[config.mk]
export PLATFORM = asap7
export DESIGN_NAME = hazard_ctrl
export DESIGN_NICKNAME = d
export VERILOG_FILES = /design/src/rtl/hazard_pkg.sv /design/src/rtl/hazard_ctrl_load_use_detect.sv /design/src/rtl/hazard_ctrl.sv
export SDC_FILE = /design/constraint.sdc
export NUM_CORES = 1
export LEC_CHECK = 0
export BUFFER_PORTS_ARGS = -buffer_cell BUFx2_ASAP7_75t_R
export CORE_ASPECT_RATIO = 1.25
export CORE_MARGIN = 0.5
export CORE_UTILIZATION = 40
export CORNER = BC
export DETAILED_ROUTE_END_ITERATION = 7
export PLACE_DENSITY_LB_ADDON = 0.25
export SETUP_SLACK_MARGIN = 15.0
export SYNTH_ARGS = -nofsm -noshare
export SYNTH_HDL_FRONTEND = slang
export SYNTH_SLANG_ARGS = --single-unit
[constraint.sdc]
# times in ps, capacitances in fF
create_clock -name clk -period 287 [get_ports clk]
set_clock_uncertainty 15 [all_clocks]
set_input_delay 57.4 -clock clk [delete_from_list [all_inputs] [get_ports clk]]
set_output_delay 57.4 -clock clk [all_outputs]
set_load 2 [all_outputs]
[src/rtl/hazard_pkg.sv]
// Shared types and constants for the pipeline hazard controller.
package hazard_pkg;

  localparam int REG_ADDR_W          = 4;
  localparam int MDU_TIMEOUT_DEFAULT = 64;
  localparam int CNT_W_DEFAULT       = 16;

  typedef enum logic [0:0] {
    ST_RUN      = 1'b0,
    ST_MDU_BUSY = 1'b1
  } state_e;

endpackage

[src/rtl/hazard_ctrl_load_use_detect.sv]
// Combinational load-use detector: EX load whose destination feeds an ID source operand.
module load_use_detect
  import hazard_pkg::*;
(
  input  logic                  MemRead_ex,
  input  logic [REG_ADDR_W-1:0] rdAddr_ex,
  input  logic [REG_ADDR_W-1:0] rs1Addr_id,
  input  logic [REG_ADDR_W-1:0] rs2Addr_id,
  input  logic                  rs1Used_id,
  input  logic                  rs2Used_id,
  output logic                  hit
);

  logic rs1_match;
  logic rs2_match;

  assign rs1_match = rs1Used_id && (rs1Addr_id == rdAddr_ex);
  assign rs2_match = rs2Used_id && (rs2Addr_id == rdAddr_ex);

  // x0 is hard-wired zero, so a load targeting it never creates a dependency.
  assign hit = MemRead_ex && (rdAddr_ex != '0) && (rs1_match || rs2_match);

endmodule

[src/rtl/hazard_ctrl.sv]
// Pipeline hazard controller: load-use stall, branch flush, optional multi-cycle MDU
// interlock with watchdog (enabled by HAZARD_MDU_EN), and a saturating stall counter.
module hazard_ctrl
  import hazard_pkg::*;
#(
  parameter int MDU_TIMEOUT = MDU_TIMEOUT_DEFAULT,
  parameter int CNT_W       = CNT_W_DEFAULT
) (
  input  logic                  clk,
  input  logic                  rst_n,
  input  logic                  MemRead_ex,
  input  logic [REG_ADDR_W-1:0] rdAddr_ex,
  input  logic [REG_ADDR_W-1:0] rs1Addr_id,
  input  logic [REG_ADDR_W-1:0] rs2Addr_id,
  input  logic                  rs1Used_id,
  input  logic                  rs2Used_id,
  input  logic                  BranchTaken_ex,
  input  logic                  mdu_start_ex,
  input  logic                  mdu_done,
  input  logic                  perf_clr,
  output logic                  Stall_if,
  output logic                  Stall_id,
  output logic                  Stall_ex,
  output logic                  Bubble_ex,
  output logic                  Flush_id,
  output logic                  mdu_go,
  output logic                  mdu_err,
  output logic [CNT_W-1:0]      stall_cycles
);

  logic load_use;

  load_use_detect u_load_use_detect (
    .MemRead_ex (MemRead_ex),
    .rdAddr_ex  (rdAddr_ex),
    .rs1Addr_id (rs1Addr_id),
    .rs2Addr_id (rs2Addr_id),
    .rs1Used_id (rs1Used_id),
    .rs2Used_id (rs2Used_id),
    .hit        (load_use)
  );

`ifdef HAZARD_MDU_EN
  localparam int WD_W = $clog2(MDU_TIMEOUT + 1);

  state_e          state_q;
  state_e          state_d;
  logic [WD_W-1:0] wd_q;
  logic            timeout;
  logic            err_q;

  assign timeout = (wd_q == WD_W'(MDU_TIMEOUT - 1));
  assign mdu_err = err_q;

  always_comb begin
    // NOTE: every combinational output gets a default first, so no path can infer a latch.
    Stall_if  = 1'b0;
    Stall_id  = 1'b0;
    Stall_ex  = 1'b0;
    Bubble_ex = 1'b0;
    Flush_id  = 1'b0;
    mdu_go    = 1'b0;
    state_d   = state_q;
    case (state_q)
      ST_RUN: begin
        if (BranchTaken_ex) begin
          Flush_id  = 1'b1;
          Bubble_ex = 1'b1;
        end else if (mdu_start_ex) begin
          mdu_go   = 1'b1;
          Stall_if = 1'b1;
          Stall_id = 1'b1;
          Stall_ex = 1'b1;
          state_d  = ST_MDU_BUSY;
        end else if (load_use) begin
          Stall_if  = 1'b1;
          Stall_id  = 1'b1;
          Bubble_ex = 1'b1;
        end
      end
      ST_MDU_BUSY: begin
        // Release the pipeline on the done cycle or when the watchdog gives up.
        if (mdu_done || timeout) begin
          state_d = ST_RUN;
        end else begin
          Stall_if = 1'b1;
          Stall_id = 1'b1;
          Stall_ex = 1'b1;
        end
      end
      default: state_d = ST_RUN;
    endcase
    if (!rst_n) begin
      Stall_if  = 1'b0;
      Stall_id  = 1'b0;
      Stall_ex  = 1'b0;
      Bubble_ex = 1'b0;
      Flush_id  = 1'b0;
      mdu_go    = 1'b0;
    end
  end

  always_ff @(posedge clk) begin
    // NOTE: sequential state uses non-blocking assignments so all registers update together.
    if (!rst_n) begin
      state_q <= ST_RUN;
      wd_q    <= '0;
      err_q   <= 1'b0;
    end else begin
      state_q <= state_d;
      if (state_q == ST_RUN) begin
        wd_q <= '0;
      end else if (!mdu_done && !timeout) begin
        wd_q <= wd_q + WD_W'(1);
      end
      if ((state_q == ST_MDU_BUSY) && !mdu_done && timeout) begin
        err_q <= 1'b1;
      end
    end
  end
`else
  logic unused_mdu;

  assign unused_mdu = ^{mdu_start_ex, mdu_done, 32'(MDU_TIMEOUT)};
  assign Stall_ex   = 1'b0;
  assign mdu_go     = 1'b0;
  assign mdu_err    = 1'b0;

  always_comb begin
    // NOTE: every combinational output gets a default first, so no path can infer a latch.
    Stall_if  = 1'b0;
    Stall_id  = 1'b0;
    Bubble_ex = 1'b0;
    Flush_id  = 1'b0;
    if (rst_n) begin
      if (BranchTaken_ex) begin
        Flush_id  = 1'b1;
        Bubble_ex = 1'b1;
      end else if (load_use) begin
        Stall_if  = 1'b1;
        Stall_id  = 1'b1;
        Bubble_ex = 1'b1;
      end
    end
  end
`endif

  // Clear wins over increment; the count sticks at all-ones.
  always_ff @(posedge clk) begin
    if (!rst_n) begin
      stall_cycles <= '0;
    end else if (perf_clr) begin
      stall_cycles <= '0;
    end else if (Stall_if && (stall_cycles != '1)) begin
      stall_cycles <= stall_cycles + CNT_W'(1);
    end
  end

endmodule

## After elaboration in Yosys (flattened, before gate mapping)

Index checks and enable logic that the tools add are counted.

| word-level totals | value |
|---|---|
| register bits | 16 |
| input port bits | 21 |
| output and inout port bits | 23 |
| logic and storage cells | 21 |

| operators by class | value |
|---|---|
| add/sub/neg operators | 1 |
| equality and inequality tests | 3 |
| multiplexer cells | 7 |
| bitwise gates (word level) | 1 |
| reductions and logical operators | 8 |

Operators by type and width:

| kind | number |
|---|---|
| $add A16 B1 Y16 const B | 1 |
| $ne A16 B16 Y1 const B | 1 |
| $eq A4 B4 Y1 | 2 |
| $mux W1 | 7 |
| $logic_and A1 B1 Y1 | 5 |
| $reduce_bool A4 Y1 | 1 |
| $reduce_or A2 Y1 | 1 |
| $logic_or A1 B1 Y1 | 1 |
| $not A1 Y1 | 1 |

## Longest topological paths before layout

Gate-level depths: netlist of the first run.

| logic depth | value |
|---|---|
| depth in word-level cells | 8 |
| gate-level depth with buffers | 7 |
| depth with buffers taken out | 6 |

## By module

Synthesis of the first run repeated with hierarchy kept, for this count alone.

| unflattened totals | value |
|---|---|
| cells, all modules | 123 |
| area, all modules | 14.974 µm² |

Modules (own cells, without submodules):

| module | times used | cells each | area an instance (µm²) | sequential area each (µm²) |
|---|---|---|---|---|
| hazard_ctrl | 1 | 108 | 12.903 | 4.666 |
| load_use_detect | 1 | 15 | 2.070 | 0.000 |

## Worst setup path after synthesis of the first run

OpenSTA, ideal clock, no wires.

| path | value |
|---|---|
| path kind | reg-to-reg |
| start | reg stall_cycles[2] |
| end | reg stall_cycles[4] |
| setup time | 15.2 ps |
| arrival time | 252.0 ps |
| data required time | 256.8 ps |
| path slack | 4.8 ps |
| cell stages (with the launch flop) | 8 |
| path buffers | 1 |
| period minus slack after synthesis | 282.2 ps |
| path through | DFFHQNx1 > OR5x1 > OR5x1 > OR4x1 > OA211x2 > BUFx12f > NAND3x1 > AND3x2 |

| on the way | value |
|---|---|
| word-level cells in the longest chain between the ends | 2 |
| elaborated cells between the ends (all ways) | 3 |
| classes of those cells | add/sub (1); eq/ne (1); reduce/logical (1) |

RTL lines:

| element | line | source |
|---|---|---|
| from (decl) | hazard_ctrl.sv:28 | `output logic [CNT_W-1:0] stall_cycles` |
| from (signal assigned) | hazard_ctrl.sv:155 | `stall_cycles <= stall_cycles + CNT_W'(1);` |
| parallel branches: the longest is 2 deep, another holds $add A16 B1 Y16 | - |  |

Several ways; the timed one is not identified.
A chain may end at the register's enable or synchronous reset.

## Final worst setup path of the first run

| path | value |
|---|---|
| start | in rdAddr_ex[0] |
| end | out Stall_if |

| on the way | value |
|---|---|
| word-level cells in the longest chain between the ends | 7 |
| elaborated cells between the ends (all ways) | 11 |
| classes of those cells | eq/ne (2); mux (3); reduce/logical (6) |

RTL lines:

| element | line | source |
|---|---|---|
| from (decl) | hazard_ctrl.sv:12 | `input logic [REG_ADDR_W-1:0] rdAddr_ex,` |
| $eq A4 B4 Y1 (on tied branches) | hazard_ctrl_load_use_detect.sv:17, hazard_ctrl_load_use_detect.sv:18 |  |
| $logic_and A1 B1 Y1 (on tied branches) | hazard_ctrl_load_use_detect.sv:17, hazard_ctrl_load_use_detect.sv:18 |  |
| $logic_or A1 B1 Y1 | hazard_ctrl_load_use_detect.sv:21 | `assign hit = MemRead_ex && (rdAddr_ex != '0) && (rs1_match \|\| rs2_match);` |
| $logic_and A1 B1 Y1 (*) | hazard_ctrl_load_use_detect.sv:21 |  |
| $mux W1 (*) | hazard_ctrl.sv:139 | `end else if (load_use) begin` |
| $mux W1 (*) | hazard_ctrl.sv:136 | `if (BranchTaken_ex) begin` |
| $mux W1 (*) | hazard_ctrl.sv:135 | `if (rst_n) begin` |
| to (decl) | hazard_ctrl.sv:21 | `output logic Stall_if,` |

Every way passes the cells marked *; elsewhere a longest branch is shown, timed or not.

==> impl_metrics.toml, run 1 <==
[floorplan]
die_w_um = 6.619
start_util = 0.4206
core-area_um2 = 37.54
num_io_pins = 44
rows = 25
fp.dieH_um = 8.024
die_area_um2 = 53.11

[worst_setup_path]
r2r-end = "stall_cycles[1]"
worstSetupPathType = "primary input to primary output"
rr_worst_depth = 6
endpoint_kind = "primary output"
path_max_fanout = 4
r2r_setup_slack_ps = 23
crit_top_cell = "BUFx2"
critPathArrivalTime_ps = 195
crit_chain = "BUFx2, INVx1, OA222x2, AND5x1, OR2x2, AND2x2, BUFx2"
slowest_stage = "AND5x1"
critPathMaxStageDelay_ps = 36
reg2reg_from = "stall_cycles[8]"
critPathRequiredTime_ps = 215
critical_path.startpoint_type = "primary input"

[routing]
first_pass_iters = 2
wl_m3_um = 162
drtIter0Drc = 8
ant_nets = 0
drc = 0
wl_per_cell_um = 1.434
drt-m2-wl_um = 125
viasPerCell = 5.961
vias = 1359
wl_m4_um = 27
finalWirelength_um = 327

[timing]
finalSetupTns_ps = 0
period_needed_ps = 267.4
slew_headroom = 0.8293
grt_setup_unrepaired = "false"
hold_violations = 0
setup_viol_count_final = 0
setup_ws_ps = 19.57
period_share = 0.9318
tightest_slew_ps = 54.62
finalMaxSlewViolations = 0
hold_ws_ps = 24.69
max_freq_mhz = 3739

[cts]
root_buffer = "BUFx2"
cts_buffer_depth = 2
hold_buffers = 0
cts_tree = "built"
clkSinkCount = 16
cts.htree.levels = 1
clock_latency_ps = 32
post_cts_resized = 0
numCtsBuffers = 3
clk_pin_slew_worst_paths_ps = 21

[global_routing]
grt_pass1_vias = 1346
grt_overflow = 0
grt_pass1_wl_um = 544
grt_util_all_layers = 0.07869
grt_max_degree = 14

[cells_and_area]
top_regs = "stall_cycles (16)"
largest-register = "stall_cycles"
layout-drive-gt1-share = 0.4213
antennaDiodeCount = 0
stdcell_count = 228
final_util = 0.5402
final_cell_area_um2 = 20.28
area_growth_pct = 28.44
layout.nets = 200
largest_reg_flops = 16

[placement]
portBuffers = 38
placedCellCount = 223
dp_slack_ps = 11.88
hpwl_um = 263.1
gp_congestion = 0.5055
placed_cell_area_um2 = 19.86

[synthesis]
synth_seq_cells = 16
synthTopCellsByArea = "DFFHQNx1 (30%), INVx1 (7.2%), OA211x2 (5.2%)"
async_flop_share = 0
synth_cells = 135
synth-seq-area-share = 0.2955
yosysTopAreaCellShare = 0.2955
yosysTopAreaCell = "DFFHQNx1"
yosysWarningCount = 1
syn_area_um2 = 15.79
synthFlopType = "DFFHQNx1"
synth_cell_types = 27
yosysMostFrequentCell = "INVx1"
synth.cells.most_frequent = "INVx1 (26), DFFHQNx1 (16), AO21x1 (9)"
syn_area_per_cell_um2 = 0.1170

[min_path]
min_path_cells = 1
hold_path.class = "flop to flop"
whs_endpoint = "stall_cycles[15]"
hold_start = "stall_cycles[15]"

[power_and_ir_drop]
powerDensity_nw_per_um2 = 7726
power_switching_mw = 0.03839
switching_share = 0.2450
pwr-share-clk = 0.321
combPwrFrac = 0.147
power_frac_seq = 0.532
p_int_mw = 0.1183
p_leak_nw = 12.74
ir_worst_vdd_mv = 3.903
finalPower_mw = 0.1567

[run_status]
status = "complete, no violations"

[job]
cap_violations = 0
==> cells in the final DEF, fill, tap and decap left out, drive strengths merged, types with 4 or more instances in the layout <==
cell / synthesis / final
INV: 26 / 26
AND3: 10 / 10
OA211: 7 / 7
AO21: 9 / 9
OR4: 6 / 6
NOR2: 4 / 4
OA21: 4 / 4
OR3: 7 / 7
BUF: 8 / 49
AND5: 4 / 4
AND2: 4 / 4
XNOR2: 5 / 5
OR5: 5 / 5
DFFHQN: 16 / 16
==> per-layer routing <==
metal	track usage	share of wire
M4	0.02105	0.083
M3	0.1595	0.50
M7	0	0
M5	0.03106	0.037
M6	0	0
M2	0.1684	0.38
==> power groups by stage <==
stage | Clock, mW | Combinational, mW | Sequential (mW)
2_1_floorplan | 0 | 0.0156 | 0.0869
3_3_place_gp | 0 | 0.0227 | 0.0869
3_5_place_dp | 0 | 0.0230 | 0.0869
4_1_cts | 0.0508 | 0.0232 | 0.0834
5_1_grt | 0.0528 | 0.0241 | 0.0834
6_report | 0.0502 | 0.0230 | 0.0834
==> area by class of cell <==
| class | instances | area (µm²) |
|---|---|---|
| flip-flops and latches | 16 | 4.666 |
| fillers | 232 | 17.26 |
| multi-input cells | 84 | 9.171 |
| repair buffers | 45 | 3.383 |
| inverters | 26 | 1.137 |
| well taps | 50 | 1.458 |
| clock buffers | 4 | 0.3353 |
| tie cells | 3 | 0.1312 |
==> timing repair <==
action                                  CTS  global route
setup buffers                             1             0
pin swaps                                 1             1
endpoints found under the setup margin    2             1
==> cells by family (layout without fill, tap and decap cells) <==
family	count (synthesis)	in the layout	synth area share
AND/OR/NAND/NOR	49	49	0.3158
other	1	3	0.002770
buffers and inverters	34	75	0.1210
AO/OA/AOI/OAI	30	30	0.2142
XOR/XNOR	5	5	0.05078
flip-flops	16	16	0.2955
==> critical path, delay by kind of cell <==
family / cells / cell delay (ps)
simple gates: 3 / 71
buf+inv: 3 / 39
compound gates: 1 / 26
==> worst max path at each step <==
stage	start	endpoint	slack (ps)	cells past startpoint
detailed placement	rdAddr_ex[0]	Stall_if	12	7
global placement	rdAddr_ex[0]	Stall_if	13	7
finish	rdAddr_ex[0]	Stall_if	20	7
global route	rdAddr_ex[0]	Stall_if	15	7
floorplan	stall_cycles[3]	stall_cycles[11]	15	7
CTS	rdAddr_ex[0]	Stall_if	19	7
(Power assumes the default switching activity.)
==> run 2, diff against run 1 <==
--- a/config.mk
+++ b/config.mk
@@ -11,7 +11,7 @@
 export CORE_UTILIZATION = 40
 export CORNER = BC
 export DETAILED_ROUTE_END_ITERATION = 7
-export PLACE_DENSITY_LB_ADDON = 0.25
+export PLACE_DENSITY = 0.72
 export SETUP_SLACK_MARGIN = 15.0
 export SYNTH_ARGS = -nofsm -noshare
 export SYNTH_HDL_FRONTEND = slang
==> run 2 against run 1 <==
Against the previous run: final cell count is 0.44% lower; sequential cell count stayed put; clock power is 19% lower; register-to-register slack got worse by 4 ps; fmax shrank 0.39%; critical path type is now flop to flop; critical endpoint is now stall_cycles[1]; largest power group unchanged.
==> impl_metrics.toml, run 2 (synthesized netlist as in run 1, its figures left out) <==
[run_status]
status = "complete, no violations"

[cts]
clkSinkCount = 16
hold_buffers = 0
cts_buffer_depth = 2
cts_tree = "built"
clock_latency_ps = 33
post-cts-setup-buffers = 1
numCtsBuffers = 3
post_cts_resized = 0
clk_pin_slew_worst_paths_ps = 21
root_buffer = "BUFx2"
cts.htree.levels = 1

[floorplan]
start_util = 0.4206
die_w_um = 6.619
die_area_um2 = 53.11
rows = 25
core-area_um2 = 37.54
fp.dieH_um = 8.024
num_io_pins = 44

[timing]
hold_violations = 0
period_share = 0.9354
setup_viol_count_final = 0
slew_headroom = 0.8370
max_freq_mhz = 3725
period_needed_ps = 268.5
finalSetupTns_ps = 0
tightest_slew_ps = 52.16
finalMaxSlewViolations = 0
grt_setup_unrepaired = "false"

[cells_and_area]
final_util = 0.5371
mostFrequentLayoutCells = "BUFx2 (41), INVx1 (26), DFFHQNx1 (16), AO21x1 (9)"
stdcell_count = 227
final_cell_area_um2 = 20.16
area_growth_pct = 27.70
largest_reg_flops = 16
final_common_cell = "BUFx2"
top_regs = "stall_cycles (16)"
largest-register = "stall_cycles"
layout-drive-gt1-share = 0.4181
antennaDiodeCount = 0
layout.nets = 200

[min_path]
hold_start = "stall_cycles[15]"
min_path_cells = 1
whs_endpoint = "stall_cycles[15]"
hold_path.class = "flop to flop"

[power_and_ir_drop]
combPwrFrac = 0.157
finalPower_mw = 0.1472
pwr-share-clk = 0.276
ir_worst_vdd_mv = 2.907
p_int_mw = 0.1101
p_leak_nw = 12.65
power_switching_mw = 0.03706
switching_share = 0.2518
powerDensity_nw_per_um2 = 7299
power_frac_seq = 0.567

[worst_setup_path]
critPathArrivalTime_ps = 285
critPathMaxStageDelay_ps = 50
r2r-end = "stall_cycles[1]"
startpoint = "stall_cycles[10]"
rr_worst_depth = 6
slowest_stage = "OA211x2"
critical_path.startpoint_type = "flop"
r2r_setup_slack_ps = 19
critPathRequiredTime_ps = 304
crit_chain = "OR5x1, OR5x1, OR4x1, OA211x2, AO21x1, OA211x2"
reg2reg_from = "stall_cycles[10]"
worstSetupPathType = "flop to flop"
path_max_fanout = 13
endpoint_kind = "flop"

[placement]
placedCellCount = 223
placed_cell_area_um2 = 19.86
hpwl_um = 271.5
portBuffers = 38
gp_congestion = 0.5103

[routing]
wl_per_cell_um = 1.432
finalWirelength_um = 325
drc = 0
drtIter0Drc = 5
wl_m4_um = 26
ant_nets = 0
first_pass_iters = 3
vias = 1341
wl_m3_um = 169
drt-m2-wl_um = 115
viasPerCell = 5.907

[global_routing]
grt_util_all_layers = 0.07838
grt_max_degree = 14
grt_pass1_vias = 1342
grt_pass1_wl_um = 535
grt_overflow = 0

[job]
cap_violations = 0
-- run 2: how the worst max path moves through the flow --
stage | slack, ps | end | cells past startpoint
6_report | 19 | stall_cycles[1] | 6
5_1_grt | 16 | Stall_if | 7
4_1_cts | 19 | Stall_if | 7
3_5_place_dp | 12 | Stall_if | 7
3_3_place_gp | 14 | Stall_if | 7
2_1_floorplan | 15 | stall_cycles[11] | 7
-- run 2: metrics by stage --
step	setup WS, ps	hold WS (ps)
global route	15.60	25.93
global placement	13.68	23.50
floorplan	14.60	22.78
CTS	19.31	24.83
detailed placement	12.10	24.66
finish	18.53	24.67
-- run 2: cell type report --
cell class                 count  area [µm²]
tap                           50       1.458
fill                         217       17.38
multi-input combinational     84       9.171
tie                            3      0.1312
inverter                      26       1.137
sequential                    16       4.666
clock buffer                   3      0.2187
timing repair buffer          45       3.383
-- run 2: routing by layer --
metal  global-route usage  part of all wire
M2                 0.1560              0.35
M4                0.02267             0.080
M3                 0.1618              0.52
M7                      0                 0
M5                0.03727             0.043
M6                      0                 0
-- run 2: power by group through the flow --
stage | clock, mW | combinational, mW | sequential (mW)
after floorplan | 0 | 0.0156 | 0.0869
after global placement | 0 | 0.0226 | 0.0869
after detailed placement | 0 | 0.0230 | 0.0869
after CTS | 0.0412 | 0.0231 | 0.0835
after global routing | 0.0435 | 0.0238 | 0.0834
final | 0.0406 | 0.0231 | 0.0835
-- run 2: worst max-delay path, delay by kind of cell, from the launching register on --
kind / cells / cell delay, ps
and+or+nand+nor: 3 / 107
DFF: 1 / 44
AOI/OAI and AO/OA: 3 / 96
==> run 3, diff against run 2 <==
==> constraint.sdc (replaced) <==
# times in ps, capacitances in fF
create_clock -name clk -period 287 [get_ports clk]
set_clock_uncertainty 15 [all_clocks]
set_input_delay 57.4 -clock clk [delete_from_list [all_inputs] [get_ports clk]]
set_output_delay 57.4 -clock clk [all_outputs]
set_load 1 [all_outputs]
==> run 3 against run 2 <==
Against the previous run: combinational power fell by 3%; sequential share of layout area fell by 0.20 points; critical path type unchanged; setup slack got worse by 1.7 ps; final cell count rose by 0.44%; hold slack improved by 0.27 ps; fmax fell by 0.63%; critical endpoint is now stall_cycles[0]; sequential power barely moved; power rose by 6.8%.
==> impl_metrics.toml, run 3 (synthesized netlist as in run 1, its figures left out) <==
[run_status]
status = "complete, no violations"

[routing]
top_layer_used = "M5"
first_pass_iters = 2
drtIter0Drc = 28
viasPerCell = 6.026
drt-m2-wl_um = 113
finalWirelength_um = 332
drc = 0
ant_nets = 0
wl_per_cell_um = 1.456
wl_m3_um = 182
wl_m4_um = 22
vias = 1374

[timing]
period_share = 0.9413
hold_ws_ps = 24.94
hold_violations = 0
period_needed_ps = 270.2
max_freq_mhz = 3701
finalSetupTns_ps = 0
finalMaxSlewViolations = 0
grt_setup_unrepaired = "true"
slew_headroom = 0.8314
tightest_slew_ps = 53.96
setup_viol_count_final = 0

[global_routing]
grt_max_degree = 14
grt_overflow = 0
grt_pass1_wl_um = 560
grt_pass1_vias = 1385
grt_util_all_layers = 0.08090

[floorplan]
rows = 25
fp.dieH_um = 8.024
start_util = 0.4206
num_io_pins = 44
core-area_um2 = 37.54
die_w_um = 6.619
die_area_um2 = 53.11

[placement]
gp_congestion = 0.5258
portBuffers = 38
hpwl_um = 272.1

[cells_and_area]
ff_latch_area_um2 = 4.666
mostFrequentLayoutCells = "BUFx2 (41), INVx1 (26), DFFHQNx1 (16), AO21x1 (9)"
area_growth_pct = 28.81
final_common_cell = "BUFx2"
antennaDiodeCount = 0
layout.nets = 200
top_regs = "stall_cycles (16)"
largest-register = "stall_cycles"
largest_reg_flops = 16
final_util = 0.5417
multi_input_area_um2 = 9.171
layout-drive-gt1-share = 0.4213
n_fill_cell = 229

[cts]
post_cts_resized = 0
clkSinkCount = 16
root_buffer = "BUFx2"
cts_tree = "built"
cts.htree.levels = 1
numCtsBuffers = 3
cts_buffer_depth = 2
clock_latency_ps = 33
hold_buffers = 0
post-cts-setup-buffers = 0
clk_pin_slew_worst_paths_ps = 23

[worst_setup_path]
critPathRequiredTime_ps = 299
crit_chain = "OR5x1, OR5x1, OR4x1, OA211x2, BUFx6f, AOI21x1, OA21x2"
critPathArrivalTime_ps = 282
critical_path.startpoint_type = "flop"
crit_top_cell = "OR5x1"
critPathMaxStageDelay_ps = 46
worstSetupPathType = "flop to flop"
crit_buf_inv = 1
cpLargestDelayFamily = "simple AND/OR/NAND/NOR gates"
slowest_stage = "DFFHQNx1"
path_max_fanout = 10
endpoint_kind = "flop"

[power_and_ir_drop]
p_leak_nw = 12.78
ir_worst_vdd_mv = 3.039
powerDensity_nw_per_um2 = 7731
finalPower_mw = 0.1572

[job]
cap_violations = 0

[min_path]
hold_path.class = "flop to flop"
run 3: cell types whose count changed in the layout (fill, tap and decap cells not counted):
cell / before / now
BUFx3: 7 / 6
BUFx6f: 0 / 1
BUFx4f: 0 / 1
run 3: per-stage QoR:
stage	setup WS [ps]	area (µm²)	cells
floorplan	11.66	15.88	137
global placement	17.27	19.86	223
detailed placement	14.90	19.86	223
CTS	17.14	20.19	227
global route	13.79	20.34	228
finish	16.84	20.34	228
run 3: worst reg2reg max path, stage delays in order (launching register included):
cell	delay, ps
DFFHQNx1	46
OR5x1	36
OR5x1	37
OR4x1	33
OA211x2	46
BUFx6f	24
AOI21x1	9
OA21x2	17
run 3: layout make-up:
cell class	count	area share
Multi-Input combinational cell	84	0.4509
Sequential cell	16	0.2294
Timing Repair Buffer	45	0.1692
Tap cell	50	0.07168
Inverter	26	0.05591
Clock buffer	4	0.01649
Tie cell	3	0.006452
run 3: power by group:
group	switching, mW	total (mW)	leakage [nW]	internal (mW)
clock network	0.0288	0.0513	0.217	0.0226
registers	0.0000256	0.0834	2.64	0.0834
logic	0.0101	0.0225	9.92	0.0124
total	0.0389	0.157	12.8	0.118
run 3: worst paths after layout:
check,end,startpoint,slack [ps],depth (start not counted)
max,stall_cycles[0],stall_cycles[8],17,7
min,stall_cycles[15],stall_cycles[15],25,1
max reg2reg,stall_cycles[0],stall_cycles[8],17,7
min reg2reg,stall_cycles[15],stall_cycles[15],25,1
run 3: routing by layer:
metal | vias up | global-route usage
M7 | - | 0
M6 | 0 | 0
M5 | 0 | 0.03571
M4 | 19 | 0.02348
M3 | 76 | 0.1775
M2 | 722 | 0.1503
M1 | 557 | -
